File: config.mk
export PLATFORM = ihp-sg13g2
export DESIGN_NAME = hazard_ctrl_flat
export DESIGN_NICKNAME = d
export VERILOG_FILES = /design/src/rtl/hazard_if.sv /design/src/rtl/hazard_ctrl.sv /design/src/flat_wrapper.sv
export SDC_FILE = /design/constraint.sdc
export NUM_CORES = 1
export LEC_CHECK = 0
export ABC_AREA = 1
export BUFFER_PORTS_ARGS = -buffer_cell sg13g2_buf_2
export CAP_MARGIN = 20
export CORE_UTILIZATION = 45
export DETAILED_ROUTE_END_ITERATION = 16
export PLACE_DENSITY = 0.71
export SLEW_MARGIN = 10
export SYNTH_ARGS = -nofsm -noshare
export SYNTH_HDL_FRONTEND = slang
export SYNTH_SLANG_ARGS = --single-unit
export TNS_END_PERCENT = 100
File: constraint.sdc
create_clock -name clk -period 1.55 [get_ports clk]
set_clock_uncertainty 0.15 [all_clocks]
set_input_delay 0.0775 -clock clk [delete_from_list [all_inputs] [get_ports clk]]
set_output_delay 0.0775 -clock clk [all_outputs]
set_load 0.005 [all_outputs]
File: src/rtl/hazard_if.sv
// hazard_if: status/control bundle between the pipeline datapath and hazard_ctrl.
//   master : datapath side; drives decode/EX/MEM/WB status, receives stage controls.
//   slave  : hazard_ctrl side; receives status, drives enables, bubble/flush, halt state.
//   Status : id_rs, id_rt, id_use_rs, id_use_rt, ex_rd, ex_load, ex_redirect,
//            imem_stall, dmem_stall, wb_halt
//   Control: pc_en, ifid_en, ifid_flush, idex_en, idex_valid, exmem_en, memwb_en,
//            halted, stall_cycles
interface hazard_if #(
    parameter int unsigned REG_W = 3,
    parameter int unsigned CNT_W = 16
);
    logic [REG_W-1:0] id_rs;
    logic [REG_W-1:0] id_rt;
    logic             id_use_rs;
    logic             id_use_rt;
    logic [REG_W-1:0] ex_rd;
    logic             ex_load;
    logic             ex_redirect;
    logic             imem_stall;
    logic             dmem_stall;
    logic             wb_halt;

    logic             pc_en;
    logic             ifid_en;
    logic             ifid_flush;
    logic             idex_en;
    logic             idex_valid;
    logic             exmem_en;
    logic             memwb_en;
    logic             halted;
    logic [CNT_W-1:0] stall_cycles;

    modport master (
        output id_rs, id_rt, id_use_rs, id_use_rt, ex_rd, ex_load, ex_redirect,
               imem_stall, dmem_stall, wb_halt,
        input  pc_en, ifid_en, ifid_flush, idex_en, idex_valid, exmem_en, memwb_en,
               halted, stall_cycles
    );

    modport slave (
        input  id_rs, id_rt, id_use_rs, id_use_rt, ex_rd, ex_load, ex_redirect,
               imem_stall, dmem_stall, wb_halt,
        output pc_en, ifid_en, ifid_flush, idex_en, idex_valid, exmem_en, memwb_en,
               halted, stall_cycles
    );
endinterface

File: src/rtl/hazard_ctrl.sv
// hazard_ctrl: pipeline control for the 5-stage core.
// Ports:
//   clk  : clock
//   rst  : synchronous active-high reset
//   bus  : hazard_if.slave; status in (decode regs, EX load/redirect, I/D-mem stalls,
//          WB halt), stage enables / bubble / flush / halted / stall counter out.
// Controls are combinational from state + inputs; state, halted and the saturating
// stall counter are flops.
module hazard_ctrl #(
    parameter int unsigned REG_W = 3,
    parameter int unsigned CNT_W = 16
) (
    input logic     clk,
    input logic     rst,
    hazard_if.slave bus
);
    typedef enum logic [1:0] {StRun, StMemWait, StRedirWait, StHalted} state_e;

    state_e           state_q, state_d;
    logic             halted_q, halted_d;
    logic             pend_q, pend_d;     // redirect seen while D-mem froze the pipe
    logic [CNT_W-1:0] cnt_q, cnt_d;

    logic [REG_W-1:0] rs, rt, rd;
    logic             lu, redirect, run_eval;
    logic pc_en, ifid_en, ifid_flush, idex_en, idex_valid, exmem_en, memwb_en;

    assign rs = bus.id_rs;
    assign rt = bus.id_rt;
    assign rd = bus.ex_rd;
    assign lu = bus.ex_load & ((bus.id_use_rs & (rs == rd)) | (bus.id_use_rt & (rt == rd)));
    // A redirect held across a D-mem freeze is replayed on release.
    assign redirect = bus.ex_redirect | pend_q;

    always_comb begin
        pc_en      = 1'b1;
        ifid_en    = 1'b1;
        ifid_flush = 1'b0;
        idex_en    = 1'b1;
        idex_valid = 1'b1;
        exmem_en   = 1'b1;
        memwb_en   = 1'b1;
        state_d    = state_q;
        halted_d   = halted_q;
        pend_d     = pend_q;
        run_eval   = 1'b0;

        if (rst) begin
            ifid_flush = 1'b1;
            idex_valid = 1'b0;
        end else begin
            unique case (state_q)
                StRun: run_eval = 1'b1;
                StMemWait: begin
                    if (bus.dmem_stall) begin
                        {pc_en, ifid_en, idex_en, exmem_en, memwb_en} = '0;
                        pend_d = pend_q | bus.ex_redirect;
                    end else begin
                        run_eval = 1'b1;
                    end
                end
                StRedirWait: begin
                    if (bus.wb_halt) begin
                        run_eval = 1'b1;
                    end else begin
                        // Wrong-path fetch in flight: keep flushing until its word returns.
                        pc_en      = ~bus.imem_stall & ~bus.dmem_stall;
                        ifid_flush = 1'b1;
                        idex_valid = 1'b0;
                        if (bus.dmem_stall) begin
                            exmem_en = 1'b0;
                            memwb_en = 1'b0;
                        end
                        if (!bus.imem_stall && !bus.dmem_stall) state_d = StRun;
                    end
                end
                StHalted: begin
                    {pc_en, ifid_en, idex_en, exmem_en, memwb_en} = '0;
                    idex_valid = 1'b0;
                end
                default: state_d = StRun;
            endcase

            if (run_eval) begin
                pend_d  = 1'b0;
                state_d = StRun;
                if (bus.wb_halt) begin
                    {pc_en, ifid_en, idex_en, exmem_en, memwb_en} = '0;
                    idex_valid = 1'b0;
                    state_d    = StHalted;
                    halted_d   = 1'b1;
                end else if (bus.dmem_stall) begin
                    {pc_en, ifid_en, idex_en, exmem_en, memwb_en} = '0;
                    pend_d  = redirect;
                    state_d = StMemWait;
                end else if (redirect) begin
                    ifid_flush = 1'b1;
                    idex_valid = 1'b0;
                    if (bus.imem_stall) state_d = StRedirWait;
                end else if (lu) begin
                    pc_en      = 1'b0;
                    ifid_en    = 1'b0;
                    idex_valid = 1'b0;
                end else if (bus.imem_stall) begin
                    pc_en      = 1'b0;
                    ifid_flush = 1'b1;
                end
            end
        end
    end

    always_comb begin
        cnt_d = cnt_q;
        if (!pc_en && state_q != StHalted && cnt_q != '1) cnt_d = cnt_q + CNT_W'(1);
    end

    always_ff @(posedge clk) begin
        if (rst) begin
            state_q  <= StRun;
            halted_q <= 1'b0;
            pend_q   <= 1'b0;
            cnt_q    <= '0;
        end else begin
            state_q  <= state_d;
            halted_q <= halted_d;
            pend_q   <= pend_d;
            cnt_q    <= cnt_d;
        end
    end

    assign bus.pc_en        = pc_en;
    assign bus.ifid_en      = ifid_en;
    assign bus.ifid_flush   = ifid_flush;
    assign bus.idex_en      = idex_en;
    assign bus.idex_valid   = idex_valid;
    assign bus.exmem_en     = exmem_en;
    assign bus.memwb_en     = memwb_en;
    assign bus.halted       = halted_q & ~rst;
    assign bus.stall_cycles = rst ? '0 : cnt_q;
endmodule

File: src/flat_wrapper.sv
// flat-port wrapper written by rule: the top's interface ports become plain ports
module hazard_ctrl_flat 
#(
    parameter int unsigned REG_W = 3,
    parameter int unsigned CNT_W = 16
)
  (clk, rst, bus_id_rs, bus_id_rt, bus_id_use_rs, bus_id_use_rt, bus_ex_rd, bus_ex_load, bus_ex_redirect, bus_imem_stall, bus_dmem_stall, bus_wb_halt, bus_pc_en, bus_ifid_en, bus_ifid_flush, bus_idex_en, bus_idex_valid, bus_exmem_en, bus_memwb_en, bus_halted, bus_stall_cycles);
  hazard_if #(.REG_W(REG_W), .CNT_W(CNT_W)) bus_i ();
  input logic clk;
  input logic rst;
  input wire logic [$bits(bus_i.id_rs)-1:0] bus_id_rs;
  input wire logic [$bits(bus_i.id_rt)-1:0] bus_id_rt;
  input wire logic [$bits(bus_i.id_use_rs)-1:0] bus_id_use_rs;
  input wire logic [$bits(bus_i.id_use_rt)-1:0] bus_id_use_rt;
  input wire logic [$bits(bus_i.ex_rd)-1:0] bus_ex_rd;
  input wire logic [$bits(bus_i.ex_load)-1:0] bus_ex_load;
  input wire logic [$bits(bus_i.ex_redirect)-1:0] bus_ex_redirect;
  input wire logic [$bits(bus_i.imem_stall)-1:0] bus_imem_stall;
  input wire logic [$bits(bus_i.dmem_stall)-1:0] bus_dmem_stall;
  input wire logic [$bits(bus_i.wb_halt)-1:0] bus_wb_halt;
  output wire logic [$bits(bus_i.pc_en)-1:0] bus_pc_en;
  output wire logic [$bits(bus_i.ifid_en)-1:0] bus_ifid_en;
  output wire logic [$bits(bus_i.ifid_flush)-1:0] bus_ifid_flush;
  output wire logic [$bits(bus_i.idex_en)-1:0] bus_idex_en;
  output wire logic [$bits(bus_i.idex_valid)-1:0] bus_idex_valid;
  output wire logic [$bits(bus_i.exmem_en)-1:0] bus_exmem_en;
  output wire logic [$bits(bus_i.memwb_en)-1:0] bus_memwb_en;
  output wire logic [$bits(bus_i.halted)-1:0] bus_halted;
  output wire logic [$bits(bus_i.stall_cycles)-1:0] bus_stall_cycles;
  assign bus_i.id_rs = bus_id_rs;
  assign bus_i.id_rt = bus_id_rt;
  assign bus_i.id_use_rs = bus_id_use_rs;
  assign bus_i.id_use_rt = bus_id_use_rt;
  assign bus_i.ex_rd = bus_ex_rd;
  assign bus_i.ex_load = bus_ex_load;
  assign bus_i.ex_redirect = bus_ex_redirect;
  assign bus_i.imem_stall = bus_imem_stall;
  assign bus_i.dmem_stall = bus_dmem_stall;
  assign bus_i.wb_halt = bus_wb_halt;
  assign bus_pc_en = bus_i.pc_en;
  assign bus_ifid_en = bus_i.ifid_en;
  assign bus_ifid_flush = bus_i.ifid_flush;
  assign bus_idex_en = bus_i.idex_en;
  assign bus_idex_valid = bus_i.idex_valid;
  assign bus_exmem_en = bus_i.exmem_en;
  assign bus_memwb_en = bus_i.memwb_en;
  assign bus_halted = bus_i.halted;
  assign bus_stall_cycles = bus_i.stall_cycles;
  hazard_ctrl #(.REG_W(REG_W), .CNT_W(CNT_W)) u_core (.clk(clk), .rst(rst), .bus(bus_i));
endmodule
## Yosys cells after proc, flatten, opt, wreduce, memory -nomap -nowiden

Index checks and enable logic that the tools add are counted.

- Register bits: 20
- Bits in latches: 0
- Memory bits (writable): 0
- Memory bits (read-only): 0
- Bits of input ports: 18
- Output and inout bits: 24
- Word-level logic and storage cells: 97
- Memories: 0

- Add/sub/neg operators: 1
- Multipliers: 0
- Div/mod/pow operators: 0
- Magnitude comparators: 0
- Eq/ne operators: 8
- Shift operators: 0
- Multiplexer cells: 60
- Bitwise logic cells: 10
- Reductions and logical operators: 14

Operator list:

| kind | number |
|---|---|
| $mux 1 | 46 |
| $add 16x1->16 const B | 1 |
| $mux 16 | 1 |
| $mux 2 | 8 |
| $ne 16x16->1 const B | 1 |
| $pmux 1 s3 | 3 |
| $reduce_bool 2->1 | 4 |
| $eq 3x3->1 | 2 |
| $and 1x1->1 | 5 |
| $eq 2x2->1 const B | 2 |
| $pmux 1 s2 | 2 |
| $reduce_and 2->1 | 2 |
| $logic_and 1x1->1 | 3 |
| $logic_not 1->1 | 3 |
| $not 1->1 | 3 |
| $reduce_and 3->1 | 1 |
| $eq 2x1->1 const B | 1 |
| $logic_not 2->1 | 1 |
| $ne 2x1->1 const B | 1 |
| $ne 2x2->1 const B | 1 |
| $or 1x1->1 | 2 |

## Longest topological paths before layout

Gate-level depths: netlist of the first run.

- Depth after elaboration: 14
- Gate-level depth with buffers: 13
- Gate-level depth less buffers: 12

## Worst setup path after synthesis of the first run

Ideal clock, no wire load.

- Kind: reg-to-reg
- From: reg u_core.cnt_q[1]
- To: reg u_core.cnt_q[9]
- Setup time: 0.125 ns
- Data arrival time: 1.293 ns
- Data required time: 1.275 ns
- Slack: -0.018 ns
- Cell stages (with the launch flop): 14
- Path buffers: 1
- Period minus slack after synthesis: 1.568 ns
- Cell sequence: dfrbpq_1 nand2_2 nor3_2 nand2_2 nor2_2 nand2_2 nor3_2 nand3_1 nor2_2 nand2_2 buf_4 nand2_1 nand2_1 a21oi_2

- Cells in the longest elaborated chain, start to end: 2
- Elaborated cells on any way between the ends: 3
- Those cells by class: 1 x add/sub; 1 x eq/ne; 1 x reduce/logical

Ends and longest elaborated chain:

| element | RTL line | text |
|---|---|---|
| from (decl) | hazard_ctrl.sv:22 | `logic [CNT_W-1:0] cnt_q, cnt_d;` |
| from (signal assigned) | hazard_ctrl.sv:127 | `cnt_q <= cnt_d;` |
| parallel branches: the longest is 2 deep, another holds $add 16x1->16 | - |  |

Several ways; the timed one is not identified.
A chain may end at the register's enable or synchronous reset.

## Final worst setup path of the first run

- From: reg u_core.cnt_q[0]
- To: reg u_core.cnt_q[7]

Same word-level chain as after synthesis.

==> out/metrics.cfg, run 1 <==
[layout]
layout-area-overhead-vs-synth_pct = 36.6
regArea_um2 = 983
final_common_cell = buf_2
n_antenna_cell = 0
layout-drive-gt1-share_pct = 25.8
nNetsFinal = 322
final_cell_mix = buf_2, nor2_1, buf_1
fillers = 292
multiInputGateArea_um2 = 1340

[global_route]
antenna_found_initial = 0
busiest_layer = Metal2
grt.total_usage_pct = 6.59
grt_pass1_wl_um = 8990
gr-usage-metal3_pct = 9.32
metal2_usage_pct = 18.2
grt_pass1_vias = 1564
grt_overflow = 0
grt_max_degree = 9
use_metal4_pct = 0

[worst_setup_path]
cp.required_ns = 1.47
reg2reg_to = u_core.cnt_q[7]
crit_path_end_kind = flip-flop
setup.worst_path.start_class = flip-flop
critical-path-max-stage-delay_ns = 0.19
arrival_ns = 1.51
timing.rr.start = u_core.cnt_q[0]
r2r_cells = 14
worstPathMaxFanout = 6
slowest_stage = dfrbpq_2
crit_type = reg2reg
cp_common_cell = nand2_2
r2r_slack_ns = -0.04
cp_cell_sequence = nand2_2, nor3_2, nand2_2, nor2_2, nand2_2, nor3_2, nand3_1, buf_4, nor2_2, nand2_2, buf_4, nand3_1, nand2_1, nor2_2

[sta]
min_period_over_period_pct = 102
hold_viol_final = 0
rsz0062_at_grt = yes
period_needed_ns = 1.59
report.final.slew_viol_count = 0
fin_ws_ns = -0.0373
worst_slew_pin_slew_ns = 0.185
fmax_mhz = 630
drv_fanout = 0
max-slew-margin-rel_pct = 92.6
setup_viol = 12
hold_slack_ns = 0.0285
fin_setup_tns_ns = -0.254

[yosys]
netlist_area_um2 = 2530
syn_area_per_cell_um2 = 12.4
ys_types = 27
synth_top_area_share_pct = 38.7
synth_area_leader_cell = dfrbpq_1
yosysSeqAreaShare_pct = 38.7
synth_area_leaders = dfrbpq_1, nor2_1, nand3_1, nand2_1, a21oi_1
syn-instance-count = 204
ys_ff_latch = 20
ys_warn_count = 1
synth-main-ff-cell = dfrbpq_1

[die]
die_y_um = 110
std_cell_rows = 19
core_area_um2 = 5340
die_area_um2 = 12100
initial_utilization_pct = 47.4
num_tap_cells = 0
io_pins = 42
dieWidth_um = 110

[clock_network]
root_buffer = buf_4
cts.sinks = 20
cts_buffers = 5
cts.path.max_buffers = 2
path_clk_slew_ns = 0.04
htreeDepth = 2
tritoncts = done
insertion_delay_ns = 0.19

[hold_path]
hold_class = in2reg
hp-start = bus_wb_halt
hold_path_depth = 4
holdPathEnd = u_core.pend_q

[power_and_ir_drop]
ir_drop_mv = 2.76
power_leakage_nw = 134
power.density_nw_per_um2 = 318

[place]
io_buffers = 41
dp.final_hpwl_um = 4150
pre_cts_slack_ns = -0.0504
place.gp.congestion = 0.459

[job]
cap_viol_max_count = 0

[drt]
wl_per_cell_um = 17.8
via_count = 1510
drt_iter0_drc = 84
ant_nets = 0
wl_um = 5380
drc_errors = 0
drt_pass1_iterations = 4
vias_per_cell = 5.00

[outcome]
violations = negative setup slack
status = finished with violations

through the flow:
step	area, um2	std cells	util, %	power, mW
floorplan	2670	223	-	0.804
global placement	3110	277	58.2	0.853
detailed placement	3110	277	58.2	0.855
CTS	3370	302	63.1	1.09
global route	3460	302	64.8	1.15
finish	3460	302	64.8	1.10
worst max-delay path by stage:
stage	start	to	slack (ns)	cells after the start
2_1_floorplan	u_core.cnt_q[1]	u_core.cnt_q[9]	-0.02	13
4_1_cts	u_core.cnt_q[1]	u_core.cnt_q[7]	-0.06	13
3_5_place_dp	u_core.cnt_q[1]	u_core.cnt_q[7]	-0.05	13
6_report	u_core.cnt_q[0]	u_core.cnt_q[7]	-0.04	14
5_1_grt	u_core.cnt_q[0]	u_core.cnt_q[10]	-0.19	14
3_3_place_gp	u_core.cnt_q[1]	u_core.cnt_q[12]	0.03	12
repair_timing:
action                     4_1_cts  5_1_grt
pin swaps                        5       10
hold buffers                     2        0
setup endpoints to repair       15       16
setup buffers                   18        6
hold endpoints to repair         1        0
resized for setup                5       15
layout make-up:
cell class	count	area share [%]
flip-flops and latches	20	28.4
clock buffers	5	2.10
tie cells	20	4.20
inverters	29	4.72
repair buffers	82	21.8
multi-input cells	146	38.8
metal layers:
metal	wire length (um)	part of all wire [%]
Metal2	3170	59
Metal3	2040	38
Metal4	168	3.1
Metal5	0	0
power breakdown:
| part | switching, mW | internal, mW |
|---|---|---|
| clock | 0.114 | 0.119 |
| combinational | 0.0809 | 0.0684 |
| sequential | 0.00487 | 0.714 |
| total | 0.200 | 0.901 |
cells in the mapped netlist (3+ instances only):
library cell,n
nand2_1,25
a21oi_1,17
nor3_1,8
nor3_2,3
dfrbpq_1,20
xor2_1,6
nor2_1,41
buf_1,4
nand2_2,4
inv_1,28
nand3_1,21
nor2b_1,6
kinds of logic (layout without fill, tap and decap cells):
logic type | count (synthesis) | count (layout) | share of synthesized area (%)
flip-flops | 20 | 20 | 38.7
AND/OR/NAND/NOR | 118 | 118 | 39.3
AO/OA/AOI/OAI | 21 | 21 | 7.88
XOR/XNOR | 7 | 7 | 4.01
buffers and inverters | 37 | 116 | 9.89
other | 1 | 20 | 0.287
worst max-delay path: cells and delay by family, from the launching register on:
family / cells / cell delay (ns)
flip-flops: 1 / 0.19
buffers and inverters: 2 / 0.21
AND/OR/NAND/NOR: 12 / 0.92
flip-flops by register name, summed over array words and instances (netlist names):
name / cells
u_core.pend_q: 1
u_core.halted_q: 1
u_core.cnt_q: 16
u_core.state_q: 2
(Power assumes the default switching activity.)
==> run 2, diff against run 1 <==
--- a/config.mk
+++ b/config.mk
@@ -5,9 +5,9 @@
 export SDC_FILE = /design/constraint.sdc
 export NUM_CORES = 1
 export LEC_CHECK = 0
-export ABC_AREA = 1
 export BUFFER_PORTS_ARGS = -buffer_cell sg13g2_buf_2
 export CAP_MARGIN = 20
+export CORE_ASPECT_RATIO = 1.5
 export CORE_UTILIZATION = 45
 export DETAILED_ROUTE_END_ITERATION = 16
 export PLACE_DENSITY = 0.71
==> out/metrics.cfg, run 2 <==
[outcome]
status = finished, final reports clean

[clock_network]
cts.path.max_buffers = 2
path_clk_slew_ns = 0.04
tritoncts = done
insertion_delay_ns = 0.19
cts_buffers = 5
root_buffer = buf_4
cts.sinks = 20
htreeDepth = 2

[die]
num_tap_cells = 0
dieWidth_um = 97.6
core_area_um2 = 5620
die_area_um2 = 12600
die_y_um = 129
io_pins = 42
std_cell_rows = 24
initial_utilization_pct = 47.1

[sta]
report.final.slew_viol_count = 0
min_period_over_period_pct = 92.5
drv_fanout = 0
period_needed_ns = 1.43
fmax_mhz = 697
worst_slew_pin_slew_ns = 0.274
fin_setup_tns_ns = 0
rsz0062_at_grt = no
setup_viol = 0
max-slew-margin-rel_pct = 89.1
hold_viol_final = 0

[worst_setup_path]
r2r_slack_ns = 0.15
critPathTopFamily = buffers and inverters
arrival_ns = 1.35
critical-path-max-stage-delay_ns = 0.36
critPathBufInv = 3
timing.rr.start = u_core.cnt_q[1]
cp.required_ns = 1.47
cp_cell_sequence = dlygate4sd3_1, buf_2, nor2_2, nand3_1, a21oi_2, buf_1, o21ai_1, mux2_1
worstPathMaxFanout = 8
crit_type = in2reg
setup.worst_path.start_class = input pin
reg2reg_to = u_core.cnt_q[9]
r2r_cells = 5
slowest_stage = dlygate4sd3_1
crit_path_end_kind = flip-flop

[job]
cap_viol_max_count = 0

[drt]
via_count = 1405
wl_per_cell_um = 20.9
drt_iter0_drc = 87
drc_errors = 0
vias_per_cell = 5.49
wl_um = 5360
ant_nets = 0
drt_pass1_iterations = 4

[hold_path]
hp-start = bus_dmem_stall
holdPathEnd = u_core.state_q[0]
hold_class = in2reg
hold_path_depth = 3

[global_route]
grt_pass1_wl_um = 8680
grt_pass1_vias = 1402
grt_max_degree = 9
grt_overflow = 0
grt.total_usage_pct = 6.52
antenna_found_initial = 0

[yosys]
netlist_area_um2 = 2650
yosysSeqAreaShare_pct = 37.0
ys_types = 29
synth_area_leaders = dfrbpq_1, mux2_1, a21oi_1, o21ai_1, nor2_1
syn_area_per_cell_um2 = 14.0
synth_area_leader_cell = dfrbpq_1
syn-instance-count = 189
ys_top_cells_by_count = nor2_1, dfrbpq_1, a21oi_1, o21ai_1, nor2b_1
yosysMostFrequentCell = nor2_1
ys_warn_count = 1
synth_top_area_share_pct = 37.0
synth-main-ff-cell = dfrbpq_1
ys_ff_latch = 20

[power_and_ir_drop]
seq_power_share_pct = 66.5
power_leakage_nw = 157
combPwrFrac_pct = 11.9
power.density_nw_per_um2 = 337
p_sw_share_pct = 18.5
netSwitchingPower_mw = 0.203
p_total_mw = 1.10
clkPwrFrac_pct = 21.6
intPower_mw = 0.896
ir_drop_mv = 3.81

[layout]
largest_reg_flops = 16
post-route-util_pct = 57.9
fillers = 337
top_register = u_core.cnt_q
final_common_cell = buf_2
final_cells = 256
regArea_um2 = 980
final_cell_mix = buf_2, nor2_1, dfrbpq_1, tiehi
n_antenna_cell = 0
layout-drive-gt1-share_pct = 19.9
largestRegisters = u_core.cnt_q (16), u_core.state_q (2)
nNetsFinal = 276
layout-area-overhead-vs-synth_pct = 23.0
multiInputGateArea_um2 = 1530

[place]
io_buffers = 41
dp.cells = 248
place.gp.congestion = 0.495
dp.final_hpwl_um = 4370

run 2: cell types whose count changed after synthesis, sizes merged, moves of 12 or more:
| cell | previous run | this run |
|---|---|---|
| o21ai | 2 | 18 |
| nand3 | 21 | 9 |
| inv | 29 | 11 |
| mux2 | 0 | 13 |
| nand2 | 29 | 13 |
| nor2 | 43 | 22 |
run 2: layout make-up:
type	count	area share, %
inverters	11	1.84
clock buffers	5	2.23
repair buffers	52	14.4
multi-input cells	148	46.9
flip-flops and latches	20	30.1
tie cells	20	4.46
run 2: worst min-delay path, cell delays in order:
cell     delay [ns]
buf_2          0.07
a21oi_1        0.08
a21oi_1        0.08
run 2: logic make-up (layout without fill, tap and decap cells):
logic type	count (synthesis)	in the layout	synth area share (%)
multiplexers	13	13	8.91
flip-flops	20	20	37.0
AND/OR/NAND/NOR	83	83	28.0
buffers and inverters	20	68	5.14
XOR/XNOR	6	6	3.29
AO/OA/AOI/OAI	46	46	17.4
other	1	20	0.274
run 2: power groups by stage:
stage	Sequential [mW]	Clock, mW	Combinational (mW)
after floorplan	0.734	0	0.0817
after global placement	0.738	0	0.125
after detailed placement	0.738	0	0.127
after CTS	0.729	0.250	0.131
after global routing	0.731	0.278	0.146
final	0.730	0.237	0.131
run 2: how the worst max path moves through the flow:
stage                               start               end  slack, ns  depth (start not counted)
after floorplan           u_core.cnt_q[1]  u_core.cnt_q[12]       0.29                          5
after global placement    u_core.cnt_q[1]   u_core.cnt_q[9]       0.13                          5
after detailed placement  u_core.cnt_q[1]   u_core.cnt_q[9]       0.12                          5
after CTS                 bus_ex_redirect   u_core.cnt_q[1]       0.04                          8
after global routing      u_core.cnt_q[1]   u_core.cnt_q[9]      0.006                          5
final                     bus_ex_redirect   u_core.cnt_q[1]       0.12                          8
run 2: metal layers:
metal | global-route usage [%] | vias up | wire [um]
Metal1 | - | 786 | -
Metal2 | 19.2 | 586 | 3280
Metal3 | 8.37 | 33 | 1900
Metal4 | 0 | 0 | 182
Metal5 | 0 | - | 0
run 2: per-stage QoR:
step	instance area, um2	hold WS (ns)	setup slack, ns
2_1_floorplan	2790	0.0571	0.294
3_3_place_gp	3140	0.120	0.131
3_5_place_dp	3140	0.120	0.119
4_1_cts	3240	0.00435	0.0396
5_1_grt	3260	0.00843	0.00641
6_report	3260	0.0119	0.116
run 2: repair_timing:
| action | CTS | global route |
|---|---|---|
| hold buffers | 2 | 0 |
| resized for setup | 0 | 1 |
| setup endpoints to repair | 0 | 12 |
| setup buffers | 0 | 1 |
| hold endpoints to repair | 2 | 0 |
